<file path="src/rtl/inst_header_encoder.sv">
// Instruction header encoder: encodes mnemonic requests into 10-bit headers, queues them
// in a FIFO and streams them with an instruction-memory address. Option macro: HDR_PARITY_EN.
module inst_header_encoder #(
  parameter int DEPTH  = 4,
  parameter int ADDR_W = 8,
  parameter int ERR_W  = 4
) (
  input  logic              clk,
  input  logic              rst_n,
  input  logic              i_flush,
  input  logic              i_req_valid,
  output logic              o_req_ready,
  input  logic [3:0]        i_req_op,
  input  logic              i_req_imm,
  input  logic [2:0]        i_req_cond,
  output logic              o_hdr_valid,
  input  logic              i_hdr_ready,
  output logic [9:0]        o_hdr_data,
  output logic [ADDR_W-1:0] o_hdr_addr,
  output logic [ERR_W-1:0]  o_err_count
`ifdef HDR_PARITY_EN
  ,
  output logic              o_hdr_parity
`endif
);

  localparam int HDR_W = 10;
`ifdef HDR_PARITY_EN
  localparam int ENTRY_W = HDR_W + 1;
`else
  localparam int ENTRY_W = HDR_W;
`endif
  localparam int PTR_W = $clog2(DEPTH);
  localparam int CNT_W = PTR_W + 1;

  typedef enum logic [3:0] {
    OP_NOP = 4'd0, OP_SUB = 4'd1, OP_ADD = 4'd2, OP_MOV = 4'd3, OP_CMP = 4'd4,
    OP_AVR = 4'd5, OP_CUM = 4'd6, OP_STR = 4'd7, OP_LDR = 4'd8, OP_B   = 4'd9
  } op_e;

  logic [ENTRY_W-1:0] r_mem [DEPTH];
  logic [PTR_W-1:0]   r_wr_ptr, r_rd_ptr;
  logic [CNT_W-1:0]   r_count;
  logic [ENTRY_W-1:0] r_head;
  logic [ADDR_W-1:0]  r_addr;
  logic [ERR_W-1:0]   r_err;

  logic [HDR_W-1:0]   w_hdr;
  logic [ENTRY_W-1:0] w_entry;
  logic               w_legal;
  logic               w_full, w_accept, w_push, w_pop, w_head_is_new;
  logic [PTR_W-1:0]   w_rd_nx;
  logic [CNT_W-1:0]   w_count_nx;
  logic [ENTRY_W-1:0] w_head_nx;

  // NOTE: every combinational output gets a default first so no path can infer a latch.
  always_comb begin
    w_hdr   = '0;
    w_legal = 1'b1;
    case (op_e'(i_req_op))
      OP_SUB:  w_hdr = {5'b0, i_req_imm, 4'h1};
      OP_ADD:  w_hdr = {5'b0, i_req_imm, 4'h2};
      OP_MOV:  w_hdr = {5'b0, i_req_imm, 4'h3};
      OP_CMP:  w_hdr = {5'b0, i_req_imm, 4'h7};
      OP_AVR:  begin w_hdr = 10'h00A; w_legal = !i_req_imm; end
      OP_CUM:  begin w_hdr = 10'h00B; w_legal = !i_req_imm; end
      OP_STR:  w_hdr = 10'h020;
      OP_LDR:  w_hdr = 10'h038;
      OP_B:    w_hdr = {i_req_cond, 7'h40};
      OP_NOP:  w_hdr = 10'h060;
      default: w_legal = 1'b0;
    endcase
  end

`ifdef HDR_PARITY_EN
  assign w_entry = {^w_hdr, w_hdr};
`else
  assign w_entry = w_hdr;
`endif

  // Ready comes from the registered count, so a same-cycle pop never frees a slot early.
  assign w_full      = (r_count == CNT_W'(DEPTH));
  assign o_req_ready = !w_full && !i_flush;
  assign w_accept    = i_req_valid && o_req_ready;
  assign w_push      = w_accept && w_legal;
  assign w_pop       = (r_count != '0) && i_hdr_ready && !i_flush;

  assign w_rd_nx       = r_rd_ptr + PTR_W'(w_pop);
  assign w_count_nx    = r_count + CNT_W'(w_push) - CNT_W'(w_pop);
  assign w_head_is_new = w_push && (r_count == CNT_W'(w_pop));
  assign w_head_nx     = w_head_is_new ? w_entry : r_mem[w_rd_nx];

  // NOTE: the storage array has no reset; validity is tracked by r_count alone.
  always_ff @(posedge clk) begin
    if (w_push) r_mem[r_wr_ptr] <= w_entry;
  end

  // NOTE: sequential state uses non-blocking assignments so all registers update together.
  always_ff @(posedge clk or negedge rst_n) begin
    if (!rst_n) begin
      r_wr_ptr <= '0;
      r_rd_ptr <= '0;
      r_count  <= '0;
      r_head   <= '0;
      r_addr   <= '0;
      r_err    <= '0;
    end else begin
      if (i_flush) begin
        r_wr_ptr <= '0;
        r_rd_ptr <= '0;
        r_count  <= '0;
        r_addr   <= '0;
      end else begin
        if (w_push) r_wr_ptr <= r_wr_ptr + PTR_W'(1);
        if (w_pop) begin
          r_rd_ptr <= w_rd_nx;
          r_addr   <= r_addr + ADDR_W'(1);
        end
        r_count <= w_count_nx;
        // Head register holds its last value once the FIFO drains.
        if (w_count_nx != '0) r_head <= w_head_nx;
      end
      if (w_accept && !w_legal && (r_err != {ERR_W{1'b1}}))
        r_err <= r_err + ERR_W'(1);
    end
  end

  assign o_hdr_valid = (r_count != '0);
  assign o_hdr_data  = r_head[HDR_W-1:0];
  assign o_hdr_addr  = r_addr;
  assign o_err_count = r_err;
`ifdef HDR_PARITY_EN
  assign o_hdr_parity = r_head[HDR_W];
`endif

endmodule

</file>
<file path="config.mk">
export PLATFORM = asap7
export DESIGN_NAME = inst_header_encoder
export DESIGN_NICKNAME = d
export VERILOG_FILES = /design/src/rtl/inst_header_encoder.sv
export SDC_FILE = /design/constraint.sdc
export NUM_CORES = 1
export LEC_CHECK = 0
export ABC_AREA = 1
export BUFFER_PORTS_ARGS = -buffer_cell BUFx2_ASAP7_75t_R
export CAP_MARGIN = 5
export CORE_MARGIN = 2.5
export CORE_UTILIZATION = 45
export CORNER = TC
export DETAILED_ROUTE_END_ITERATION = 16
export PLACE_DENSITY = 0.74
export SETUP_SLACK_MARGIN = 20.0
export SLEW_MARGIN = 20
export SYNTH_ARGS = -nofsm -noshare
export SYNTH_HDL_FRONTEND = slang
export SYNTH_SLANG_ARGS = --single-unit
</file>
<file path="constraint.sdc">
# times in ps, capacitances in fF
create_clock -name clk -period 580 [get_ports clk]
set_input_delay 0 -clock clk [delete_from_list [all_inputs] [get_ports clk]]
set_output_delay 0 -clock clk [all_outputs]
set_load 2 [all_outputs]
</file>
# Word level (Yosys, flattened, before mapping)
# Memory sizes are Yosys's and may differ from the RTL's.
# Index checks and enable logic that the tools add are counted.
# word_totals
register_bits	29
latchBits	0
mem_bits_rw	40
romBits	0
out_inout_bits	24
wordCells	58
mem_count	1
# classes
n_addsub	6
n_mul	0
div_mod_pow	0
magnitude_cmp	0
eq_ne	12
shifts	0
n_mux	12
n_bitwise	1
reduce_logical	20
# mem_list
memory	words	word_bits	read_ports	rd_ports_with_merged_regs	write_ports	line_no	source
r_mem	4	10	1	0	1	41	logic [ENTRY_W-1:0] r_mem [DEPTH];
# op_table
op	n
10-bit one-hot mux with 10 select lines	1
4-bit by 3-bit equality test with 1-bit output (second input constant)	4
8-bit two-way mux	2
10-bit two-way mux	1
8-bit by 1-bit adder with 8-bit output (second input constant)	1
4-bit by 2-bit equality test with 1-bit output (second input constant)	2
4-bit equality test (second input constant)	2
1-bit logical AND	8
2-bit two-way mux	4
8-bit OR reduction	1
3-bit nonzero test	2
4-bit by 1-bit adder with 4-bit output (second input constant)	1
4-bit by 1-bit equality test with 1-bit output (second input constant)	1
1-bit logical NOT	4
4-bit logical NOT	1
4-bit inequality test (second input constant)	1
2-bit nonzero test	2
3-bit by 1-bit adder with 3-bit output	1
3-bit by 1-bit equality test with 1-bit output	1
3-bit equality test (second input constant)	1
3-bit two-way mux	1
3-bit by 1-bit subtractor with 3-bit output	1
2-bit by 1-bit adder with 2-bit output	1
2-bit by 1-bit adder with 2-bit output (second input constant)	1
5 further kinds	6

# Logic depth before layout (Yosys ltp)
# Gate-level depths: netlist of the first run.
# depth
ltp_word	9
mapped_depth	16
mapped_depth_nobuf	15

# Worst setup path before layout of the first run
# OpenSTA, ideal clock, no wires.
# synth_timing
path_type	register to register
start	register r_count[0]
end	register r_head[9] (netlist: o_hdr_data[9])
arrival_ps	416.4
t_required_ps	558.9
setup_slack_ps	142.5
stages_incl_launch_ff	14
path_buffers	1
period_less_slack_ps	437.5
cell_sequence	DFFASRHQNx1 INVx2 OAI21x1 NOR2x2 INVx2 NOR2x1 NOR2x1 NOR2x1 FAx1 AOI21x1 AOI21x1 BUFx6f NAND2x2 NAND2x2
# synth_via
elab_chain_len	9
word_cells_on_any_way	17
# synth_lines
item	line_no	source
start: declaration	43	logic [CNT_W-1:0] r_count;
start signal: assignment	119	r_count <= w_count_nx;
3-bit equality test	82	assign w_full = (r_count == CNT_W'(DEPTH));
1-bit logical NOT	83	assign o_req_ready = !w_full && !i_flush;
1-bit logical AND	83	
1-bit logical AND	84	assign w_accept = i_req_valid && o_req_ready;
1-bit logical AND	85	assign w_push = w_accept && w_legal;
3-bit by 1-bit adder with 3-bit output	89	assign w_count_nx = r_count + CNT_W'(w_push) - CNT_W'(w_pop);
3-bit by 1-bit subtractor with 3-bit output	89	
3-bit nonzero test	121	if (w_count_nx != '0) r_head <= w_head_nx;
2-bit AND reduction (no source line)	n/a	
end signal: assignment	121	
end: declaration	44	logic [ENTRY_W-1:0] r_head;
# Parallel ways exist; a longest one is shown, timed or not.
# A chain may end at the register's enable or synchronous reset.

# Final worst setup path of the first run
# layout_timing
start	register r_count[0]
end	register r_head[6] (netlist: o_hdr_data[6])
# The elaborated chain is that of the path after synthesis.

==> out/results.txt, run 1 <==
Outcome = complete, no violations
Via Count = 4044
Ys flop type = DFFHQNx1
Pins Over Slew Limit = 0
Total leakage power = 52.7 nW
Placer Congestion = 0.555
Required @ worst endpoint = 624 ps
Final worst slack = 93.2 ps
Max-cap violations = 0
Drt initial violations = 62
Total track usage = 0.0481
Pwr dens = 8240 mW/mm^2
1st-pass router iterations = 4
DIE HEIGHT = 16.6 um
Top post-synthesis cells by area = DFFHQNx1, DFFASRHQNx1, NOR2x1
Die ar. = 276 um^2
Clock root buffer = BUFx4
Postcts setup bufs = 0
I/O Buffers = 36
ANT cells = 0
Later-pin clock latency in the skew report = 63 ps
# resized after CTS = 0
Clock tree buffer depth = 2
Wire per inst = 1.73 um
Largest net degree at the start of global routing = 30
M4 Track Usage GR = 0.0129
Adder-cell share of the synthesized area = 0.00336
Total Power = 0.562 mW
Post-synthesis xor/xnor area fraction = 0.0211
Synth top area share = 0.192
Grt peak-use layer = M2
Crit path DAT = 531 ps
Share of cells above drive strength 1 = 0.220
Final setup vio count = 0
Register bit total from synthesis = 69
Finished Layout Cells = 630
Nature of the critical path startpoint = flop
Register Area = 22.7 um^2
Drc violations = 0
Setup Skew = 4.37 ps
CP Capture Type = flop
Yosys top cell by area = DFFHQNx1
M3 Usage GRT = 0.0895
Relative slew slack = 0.257
Vias in the first global route = 3673
Global-route wire length before repair = 1770 um
HP Class = in -> async
Simple-gate share of the synthesized area = 0.298
Post-synth cell types = 32
Ys async rst share = 0.420
Fin crit share = 0.839
Worst-path maximum fanout = 10
Peak Freq = 2.05 GHz
Drt total wl = 1090 um
Fill count = 654
Final min period = 487 ps
Placed insts = 598
FF-to-FF Start = r_count[0]$_DFF_PN0_
Final Hold Viols = 0
Post-DP HPWL = 811 um
Total CTS buffers = 9
Compound-Gate Fraction of Synth Area = 0.223
Post-route antenna net violation count = 0
M2 Usage GRT = 0.115
CTS tree = built
Seq/Total Area, Yosys = 0.373
Starting Density = 0.464
Yosys warns = 1
Reg clk slew, reported paths = 23 ps
CP Class = reg -> reg
RSZ-0062 raised after global routing = false
CTS H-tree lvls = 3
Area occupied by multi-input gates = 33.2 um^2
P&R area growth vs syn = 12.3%
Worst slack at placement = 90.6 ps
Peak supply drop = 2140 uV
Average vias per placed instance = 6.42
Clock sink count = 69
Row count = 42
Slew @ Worst Pin = 238 ps
# IOs = 37
Syn Inst Count = 470
Crit. Startpoint = r_count[0]$_DFF_PN0_
Die Span X = 16.6 um
Largest family of logic cells by synthesized area = simple AND/OR/NAND/NOR gates
Nets@finish = 555
Grt ovf = 0
FF-to-FF path depth = 13
Core region area = 131 um^2
Cell area after synthesis = 60.7 um^2
TNS Setup = 0 ps
Syn_area_per_cell = 0.129 um^2
==> cells in the mapped netlist, drive strengths merged (2+ instances only) <==
cell type and n:
AND2 6, AND3 20, AO21 70, AO32 4
AOI21 38, AOI211 2, BUF 24, DFFASRHQN 29
DFFHQN 40, INV 63, NAND2 44, NAND3 21
NOR2 75, OA21 2, OAI21 16, XNOR2 2
XOR2 6
==> stage by stage <==
step	area (um^2)	utilization	hold slack, ps
after floorplan	62.0	-	-21.2
after global placement	65.4	0.499	26.2
final	68.2	0.520	1.52
after detailed placement	65.4	0.499	25.8
after CTS	68.1	0.519	0.168
after global routing	68.2	0.520	2.22
==> cell families after synthesis <==
kind of cell,Yosys count
adders and majority gates,1
DFF,69
and+or+nand+nor,171
xor gates and xnor gates,8
buffers and inverters,87
other,1
AOI/OAI and AO/OA,133
==> final timing paths <==
path,end,slack [ps]
setup / recovery,o_hdr_data[6]$_DFFE_PN0P_,93
hold / removal,o_hdr_data[2]$_DFFE_PN0P_,2
setup reg to reg,o_hdr_data[6]$_DFFE_PN0P_,93
hold reg to reg,o_err_count[3]$_DFFE_PN0P_,56
max in group asynchronous,o_hdr_addr[3]$_DFFE_PN0P_,546
min in group clk,r_mem[1][0]$_DFFE_PP_,3
==> cells in the final DEF (no fill, tap or decap), drive strengths merged, types with 4 or more instances in the layout <==
cell       count
NOR2          75
AO21          70
INV           68
BUF           67
NAND2         44
DFFHQN        40
AOI21         38
DFFASRHQN     29
TIEHI         29
NAND3         21
AND3          20
OAI21         16
AND2           6
XOR2           6
AO32           4
==> worst max-delay path: stages, from the launching register on <==
cell	delay, ps
DFFASRHQNx1	82
INVx2	28
OAI21x1	40
NOR2x2	38
INVx2	25
NOR2x1	23
NOR2x1	22
NOR2x1	17
FAx1	68
AOI21x1	27
AOI21x1	17
BUFx3	46
NAND2x2	18
NAND2x2	12
==> where the power goes <==
part	total, mW	leakage (nW)	switching (mW)	internal, mW
Sequential	0.204	13.4	0.0227	0.181
Clock	0.0914	1.87	0.0520	0.0394
Combinational	0.267	37.5	0.155	0.112
Total	0.562	52.7	0.230	0.333
==> repair_timing <==
action,in CTS,in global routing
hold buffers,14,2
endpoints found under the hold margin,59,4
endpoints found under the setup margin,0,0
==> flip-flops by register name (all words and copies together), names as in the netlist <==
signal / cells
r_rd_ptr: 2
o_hdr_addr: 8
r_wr_ptr: 2
r_mem: 40
r_count: 3
o_err_count: 4
o_hdr_data: 10
==> area by class of cell <==
cell class,count,area share
multi-input combinational,313,0.487
sequential,69,0.332
timing repair buffer,56,0.0616
inverter,63,0.0419
tap,84,0.0359
tie,29,0.0186
clock buffer,11,0.0171
clock inverter,5,0.00620
==> metal layers <==
metal,routed length [um],vias up,share of wire
M4,95,32,0.087
M1,-,1628,-
M2,455,2188,0.42
M6,0,0,0
M7,0,-,0
M3,506,196,0.47
M5,31,0,0.028
Power figures use the tool's default switching activity.
==> inputs of run 2 (changes only) <==
==> constraint.sdc (replaced) <==
# times in ps, capacitances in fF
create_clock -name clk -period 500 [get_ports clk]
set_input_delay 0 -clock clk [delete_from_list [all_inputs] [get_ports clk]]
set_output_delay 0 -clock clk [all_outputs]
set_load 2 [all_outputs]
==> run 2 against run 1 <==
  * Combinational power is 19% higher
  * Setup slack worse by 40 ps
  * Non-clock buffer count is 5 higher
  * Hold slack better by 1.0 ps
  * Cell area is 0.88% higher
  * Power is 18% higher
==> out/results.txt, run 2 (synthesis gave the netlist of run 1 again) <==
HP Class = in -> async (unchanged)
Crit path DAT = 491 ps (was 531 ps)
CP Capture Type = flop (unchanged)
# IOs = 37 (unchanged)
Post-route antenna net violation count = 0 (unchanged)
Via Count = 3974 (was 4044)
Final min period = 447 ps (was 487 ps)
Max FFs per register = 40 (unchanged)
Top delay family on crit path = simple AND/OR/NAND/NOR gates (unchanged)
Relative slew slack = 0.418 (was 0.257)
Peak supply drop = 2330 uV (was 2140 uV)
CP max stage delay = 72 ps (was 82 ps)
P&R area growth vs syn = 13.3% (was 12.3%)
Worst-path maximum fanout = 10 (unchanged)
R2R setup slack = 53 ps (was 93 ps)
1st-pass router iterations = 4 (unchanged)
Die Span X = 16.6 um (unchanged)
I/O Buffers = 36 (unchanged)
Flop pwr share = 0.356 (was 0.362)
Later-pin clock latency in the skew report = 63 ps (about the same)
Row count = 42 (unchanged)
Share of cells above drive strength 1 = 0.227 (was 0.220)
Pint = 0.397 mW (was 0.333 mW)
Slew @ Worst Pin = 186 ps (was 238 ps)
Vias in the first global route = 3677 (was 3673)
Setup Skew = 4.08 ps (was 4.37 ps)
Placer Congestion = 0.538 (was 0.555)
Post-DP HPWL = 831 um (was 811 um)
Drc violations = 0 (unchanged)
Clock power frac = 0.162 (was 0.163)
Largest Register = r_mem (unchanged)
Nets@finish = 560 (was 555)
Drt initial violations = 64 (was 62)
CTS tree = built (unchanged)
Outcome = complete, no violations (unchanged)
Pwr dens = 9620 mW/mm^2 (was 8240 mW/mm^2)
Fin crit share = 0.894 (was 0.839)
Drt total wl = 1100 um (was 1090 um)
Clock tree buffer depth = 2 (unchanged)
Worst path cell trace = INVx1 > AND3x1 > NOR2x1 > NAND2x1 > INVx1 > OAI21x1 > NOR2x1 > NOR2x1 > NOR2x1 > FAx1 > BUFx3 > AOI21x1 > AOI21x1 > BUFx3 > NAND2x2 > NAND2x2 (was INVx2 > OAI21x1 > NOR2x2 > INVx2 > NOR2x1 > NOR2x1 > NOR2x1 > FAx1 > AOI21x1 > AOI21x1 > BUFx3 > NAND2x2 > NAND2x2)
TNS Setup = 0 ps (unchanged)
DIE HEIGHT = 16.6 um (unchanged)
Placed instance area = 66.1 um^2 (was 65.4 um^2)
Final Hold Viols = 0 (unchanged)
Total track usage = 0.0490 (was 0.0481)
Global-route wire length before repair = 1790 um (was 1770 um)
Commonest non-fill, non-tap cell in the layout = NOR2x1 (unchanged)
Final Instance Area = 68.8 um^2 (was 68.2 um^2)
RSZ-0062 raised after global routing = false (unchanged)
CTS H-tree lvls = 3 (unchanged)
Reg clk slew, reported paths = 21 ps (was 23 ps)
Largest net degree at the start of global routing = 41 (was 30)
Final setup vio count = 0 (unchanged)
Grt ovf = 0 (unchanged)
Peak Freq = 2.24 GHz (was 2.05 GHz)
Slowest-stage cell, CP = DFFASRHQNx1 (unchanged)
Die ar. = 276 um^2 (unchanged)
Fill count = 681 (was 654)
CP Class = reg -> reg (unchanged)
Average vias per placed instance = 6.26 (was 6.42)
Clock sink count = 69 (unchanged)
WP buf/inv = 4 (was 3)
ANT cells = 0 (unchanged)
Starting Density = 0.464 (unchanged)
Net Sw Frac = 0.399 (was 0.408)
Required @ worst endpoint = 544 ps (was 624 ps)
Total CTS buffers = 9 (unchanged)
Max-cap violations = 0 (unchanged)
Nature of the critical path startpoint = flop (unchanged)
Most frequent cells in the layout = NOR2x1, AO21x1, INVx1 (unchanged)
Clock root buffer = BUFx4 (unchanged)
Most frequent CP cell = NOR2x1 (unchanged)
Gate power share = 0.482 (was 0.475)
Psw = 0.264 mW (was 0.230 mW)
Wire per inst = 1.73 um (about the same)
Core region area = 131 um^2 (unchanged)
Total leakage power = 54.1 nW (was 52.7 nW)
Pins Over Slew Limit = 0 (unchanged)
-- run 2: cell types whose count changed in the layout (fill, tap and decap cells not counted), sizes merged --
cell	change
INV	-4
BUF	+9
-- run 2: worst reg2reg max path: cells and delay by family (launching register included) --
kind                     cells  stage delay (ps)
AO/OA/AOI/OAI                3               50
AND/OR/NAND/NOR              8              167
adder cells (fa/ha/maj)      1               38
buffers and inverters        4              103
flip-flops                   1               72
-- run 2: stage by stage --
stage | total power [mW] | hold WS (ps) | setup WS [ps] | util | std cells
after floorplan | 0.512 | -21.2 | 62.5 | - | 498
after CTS | 0.663 | 1.51 | 34.5 | 0.524 | 633
after global placement | 0.554 | 26.1 | 46.6 | 0.504 | 604
after global routing | 0.688 | 1.13 | 35.6 | 0.525 | 635
final | 0.662 | 2.55 | 53.2 | 0.525 | 635
after detailed placement | 0.559 | 27.1 | 33.1 | 0.504 | 604
-- run 2: routing by layer --
| layer | wire length [um] | track usage |
|---|---|---|
| M7 | 0 | 0 |
| M6 | 0 | 0 |
| M5 | 21 | 0.0145 |
| M4 | 94 | 0.0177 |
| M3 | 535 | 0.0929 |
| M2 | 446 | 0.113 |
-- run 2: power groups by stage --
| stage | Sequential [mW] | Combinational [mW] | Clock, mW |
|---|---|---|---|
| floorplan | 0.240 | 0.272 | 0 |
| global placement | 0.241 | 0.313 | 0 |
| detailed placement | 0.242 | 0.317 | 0 |
| CTS | 0.236 | 0.319 | 0.108 |
| global route | 0.238 | 0.337 | 0.113 |
| finish | 0.236 | 0.319 | 0.107 |
-- run 2: path summary, 6_finish.rpt --
kind	startpoint	end	cells after the start
worst min register to register	o_err_count[3]$_DFFE_PN0P_	o_err_count[3]$_DFFE_PN0P_	1
max in group asynchronous	rst_n	o_err_count[0]$_DFFE_PN0P_	4
worst min-delay path	rst_n	o_hdr_addr[2]$_DFFE_PN0P_	4
worst max-delay path	r_count[2]$_DFF_PN0_	o_hdr_data[8]$_DFFE_PN0P_	16
min in group clk	i_req_cond[0]	r_mem[1][7]$_DFFE_PP_	4
worst max register to register	r_count[2]$_DFF_PN0_	o_hdr_data[8]$_DFFE_PN0P_	16
-- run 2: layout make-up --
type                       instances  area (um^2)  area share
multi-input combinational        313         33.2       0.482
clock inverter                     1       0.0729     0.00106
tap                               84         2.45      0.0356
tie                               29         1.27      0.0184
clock buffer                      15         1.52      0.0220
inverter                          63         2.86      0.0415
timing repair buffer              61         4.80      0.0697
sequential                        69         22.7       0.329
-- run 2: what timing repair did --
item | 4_1_cts | 5_1_grt
endpoints found under the setup margin | 0 | 10
hold buffers | 13 | 0
resized for setup | 0 | 0
setup buffers | 0 | 2
endpoints found under the hold margin | 53 | 0
==> inputs of run 3 (changes only) <==
--- a/config.mk
+++ b/config.mk
@@ -12,6 +12,7 @@
 export CORE_UTILIZATION = 45
 export CORNER = TC
 export DETAILED_ROUTE_END_ITERATION = 16
+export MAX_ROUTING_LAYER = M5
 export PLACE_DENSITY = 0.74
 export SETUP_SLACK_MARGIN = 20.0
 export SLEW_MARGIN = 20
==> constraint.sdc (replaced) <==
# times in ps, capacitances in fF
create_clock -name clk -period 500 [get_ports clk]
set_input_delay 0 -clock clk [delete_from_list [all_inputs] [get_ports clk]]
set_output_delay 0 -clock clk [all_outputs]
set_load 1 [all_outputs]
==> run 3 against run 2 <==
  * Sequential cell count did not move
  * First-iteration DRC count increased by 36%
  * Maximum frequency is 2.9% lower
  * Utilization is 0.40 points higher
  * Sequential power is essentially flat
  * Combinational power down 3%
  * Clock power rose by 28%
  * Die area unchanged
  * Cell area grew 0.76%
  * Highest routed layer unchanged
==> out/results.txt, run 3 (synthesis gave the netlist of run 1 again) <==
Outcome = complete, no violations (unchanged)
Register Area = 22.7 um^2 (unchanged)
Total leakage power = 55.0 nW (was 54.1 nW)
Total CTS buffers = 9 (unchanged)
HP Class = in -> async (unchanged)
Relative slew slack = 0.400 (was 0.418)
Clock sink count = 69 (unchanged)
Fill count = 680 (was 681)
CP Capture Type = flop (unchanged)
R2R setup slack = 40 ps (was 53 ps)
Crit path DAT = 505 ps (was 491 ps)
Final setup vio count = 0 (unchanged)
Post-route antenna net violation count = 0 (unchanged)
Peak Freq = 2.17 GHz (was 2.24 GHz)
Vias in the first global route = 3774 (was 3677)
Share of cells above drive strength 1 = 0.227 (unchanged)
Largest Register = r_mem (unchanged)
WL M2 = 443 um (was 446 um)
Peak supply drop = 2490 uV (was 2330 uV)
Die ar. = 276 um^2 (unchanged)
Row count = 42 (unchanged)
Nets@finish = 560 (unchanged)
Max FFs per register = 40 (unchanged)
Placer Congestion = 0.590 (was 0.538)
Wire per inst = 1.76 um (was 1.73 um)
Reg clk slew, reported paths = 23 ps (was 21 ps)
Via Count = 4045 (was 3974)
Area occupied by multi-input gates = 33.2 um^2 (unchanged)
Later-pin clock latency in the skew report = 63 ps (about the same)
Final Hold Viols = 0 (unchanged)
Clock root buffer = BUFx4 (unchanged)
1st-pass router iterations = 4 (unchanged)
CTS H-tree lvls = 3 (unchanged)
Drc violations = 0 (unchanged)
Starting Density = 0.464 (unchanged)
Core region area = 131 um^2 (unchanged)
Die Span X = 16.6 um (unchanged)
Nature of the critical path startpoint = flop (unchanged)
Final min period = 460 ps (was 447 ps)
Pwr dens = 9860 mW/mm^2 (was 9620 mW/mm^2)
Clock tree buffer depth = 2 (unchanged)
RSZ-0062 raised after global routing = false (unchanged)
FF-to-FF path depth = 15 (was 16)
CP Class = reg -> reg (unchanged)
Commonest non-fill, non-tap cell in the layout = NOR2x1 (unchanged)
Grt ovf = 0 (unchanged)
Placed insts = 604 (unchanged)
CTS tree = built (unchanged)
Drt total wl = 1120 um (was 1100 um)
DIE HEIGHT = 16.6 um (unchanged)
Worst-path maximum fanout = 10 (unchanged)
I/O Buffers = 36 (unchanged)
Finished Layout Cells = 635 (unchanged)
FF-to-FF Start = r_count[2]$_DFF_PN0_ (unchanged)
Setup Skew = 4.05 ps (was 4.08 ps)
Slew @ Worst Pin = 192 ps (was 186 ps)
Fin crit share = 0.921 (was 0.894)
Max-cap violations = 0 (unchanged)
Global-route wire length before repair = 1810 um (was 1790 um)
Crit. Startpoint = r_count[2]$_DFF_PN0_ (unchanged)
ANT cells = 0 (unchanged)
Post-DP HPWL = 844 um (was 831 um)
Pins Over Slew Limit = 0 (unchanged)
Total track usage = 0.0646 (was 0.0490)
WL M4 = 108 um (was 94 um)
Drt initial violations = 87 (was 64)
Required @ worst endpoint = 545 ps (was 544 ps)
M3 WL = 536 um (was 535 um)
P&R area growth vs syn = 14.1% (was 13.3%)
Largest net degree at the start of global routing = 41 (unchanged)
Most frequent cells in the layout = NOR2x1, AO21x1, INVx1 (unchanged)
Average vias per placed instance = 6.37 (was 6.26)
TNS Setup = 0 ps (unchanged)
# IOs = 37 (unchanged)
## run 3: cell count changes in the layout (fill, tap and decap cells not counted)
cell,previous run,this run
BUFx10,0,2
BUFx3,9,8
BUFx24,0,1
BUFx4f,3,1
## run 3: path summary, 6_finish.rpt
kind / endpoint
max: o_hdr_data[7]$_DFFE_PN0P_
min: o_hdr_data[3]$_DFFE_PN0P_
max reg2reg: o_hdr_data[7]$_DFFE_PN0P_
min reg2reg: o_err_count[3]$_DFFE_PN0P_
max in group asynchronous: r_count[2]$_DFF_PN0_
min in group clk: r_mem[1][7]$_DFFE_PP_
## run 3: what timing repair did
item	CTS	global route
gates resized for setup	0	0
hold endpoints to repair	56	0
endpoints found under the setup margin	0	10
setup buffers	0	1
hold buffers	14	0
## run 3: area by class of cell
| cell class | count | area share |
|---|---|---|
| clock buffer | 15 | 0.0297 |
| multi-input combinational | 313 | 0.479 |
| timing repair buffer | 61 | 0.0690 |
| tap | 84 | 0.0353 |
| sequential | 69 | 0.327 |
| inverter | 63 | 0.0412 |
| tie | 29 | 0.0183 |
| clock inverter | 1 | 0.00105 |
## run 3: critical path, cell delays in order (launching register included)
cell	delay, ps
DFFASRHQNx1	72
INVx1	15
AND3x1	27
NOR2x1	14
NAND2x1	24
INVx1	15
OAI21x1	18
NOR2x1	26
NOR2x1	22
NOR2x1	18
FAx1	63
AOI21x1	27
AOI21x1	18
BUFx3	45
NAND2x2	18
NAND2x2	12
## run 3: power breakdown
group          switching (mW)  internal [mW]  leakage [nW]
sequential             0.0261          0.210          13.4
clock                  0.0579         0.0786          2.81
combinational           0.176          0.135          38.8
## run 3: metrics by stage
stage                     hold WS (ps)  worst slack, ps  utilization  power, mW  instance area [um^2]
after floorplan                  -21.2             62.5            -      0.506                  62.0
after global placement            26.0             46.8        0.504      0.547                  66.1
after detailed placement          25.7             36.9        0.504      0.553                  66.1
after CTS                        0.176             37.7        0.528      0.687                  69.2
after global routing             0.549             15.5        0.529      0.709                  69.3
final                             1.69             39.7        0.529      0.684                  69.3
## run 3: layer usage
metal | GRT usage | share of wire
M5 | 0.0185 | 0.028
M7 | - | 0
M4 | 0.0164 | 0.096
M6 | - | 0
M3 | 0.0949 | 0.48
M2 | 0.112 | 0.40
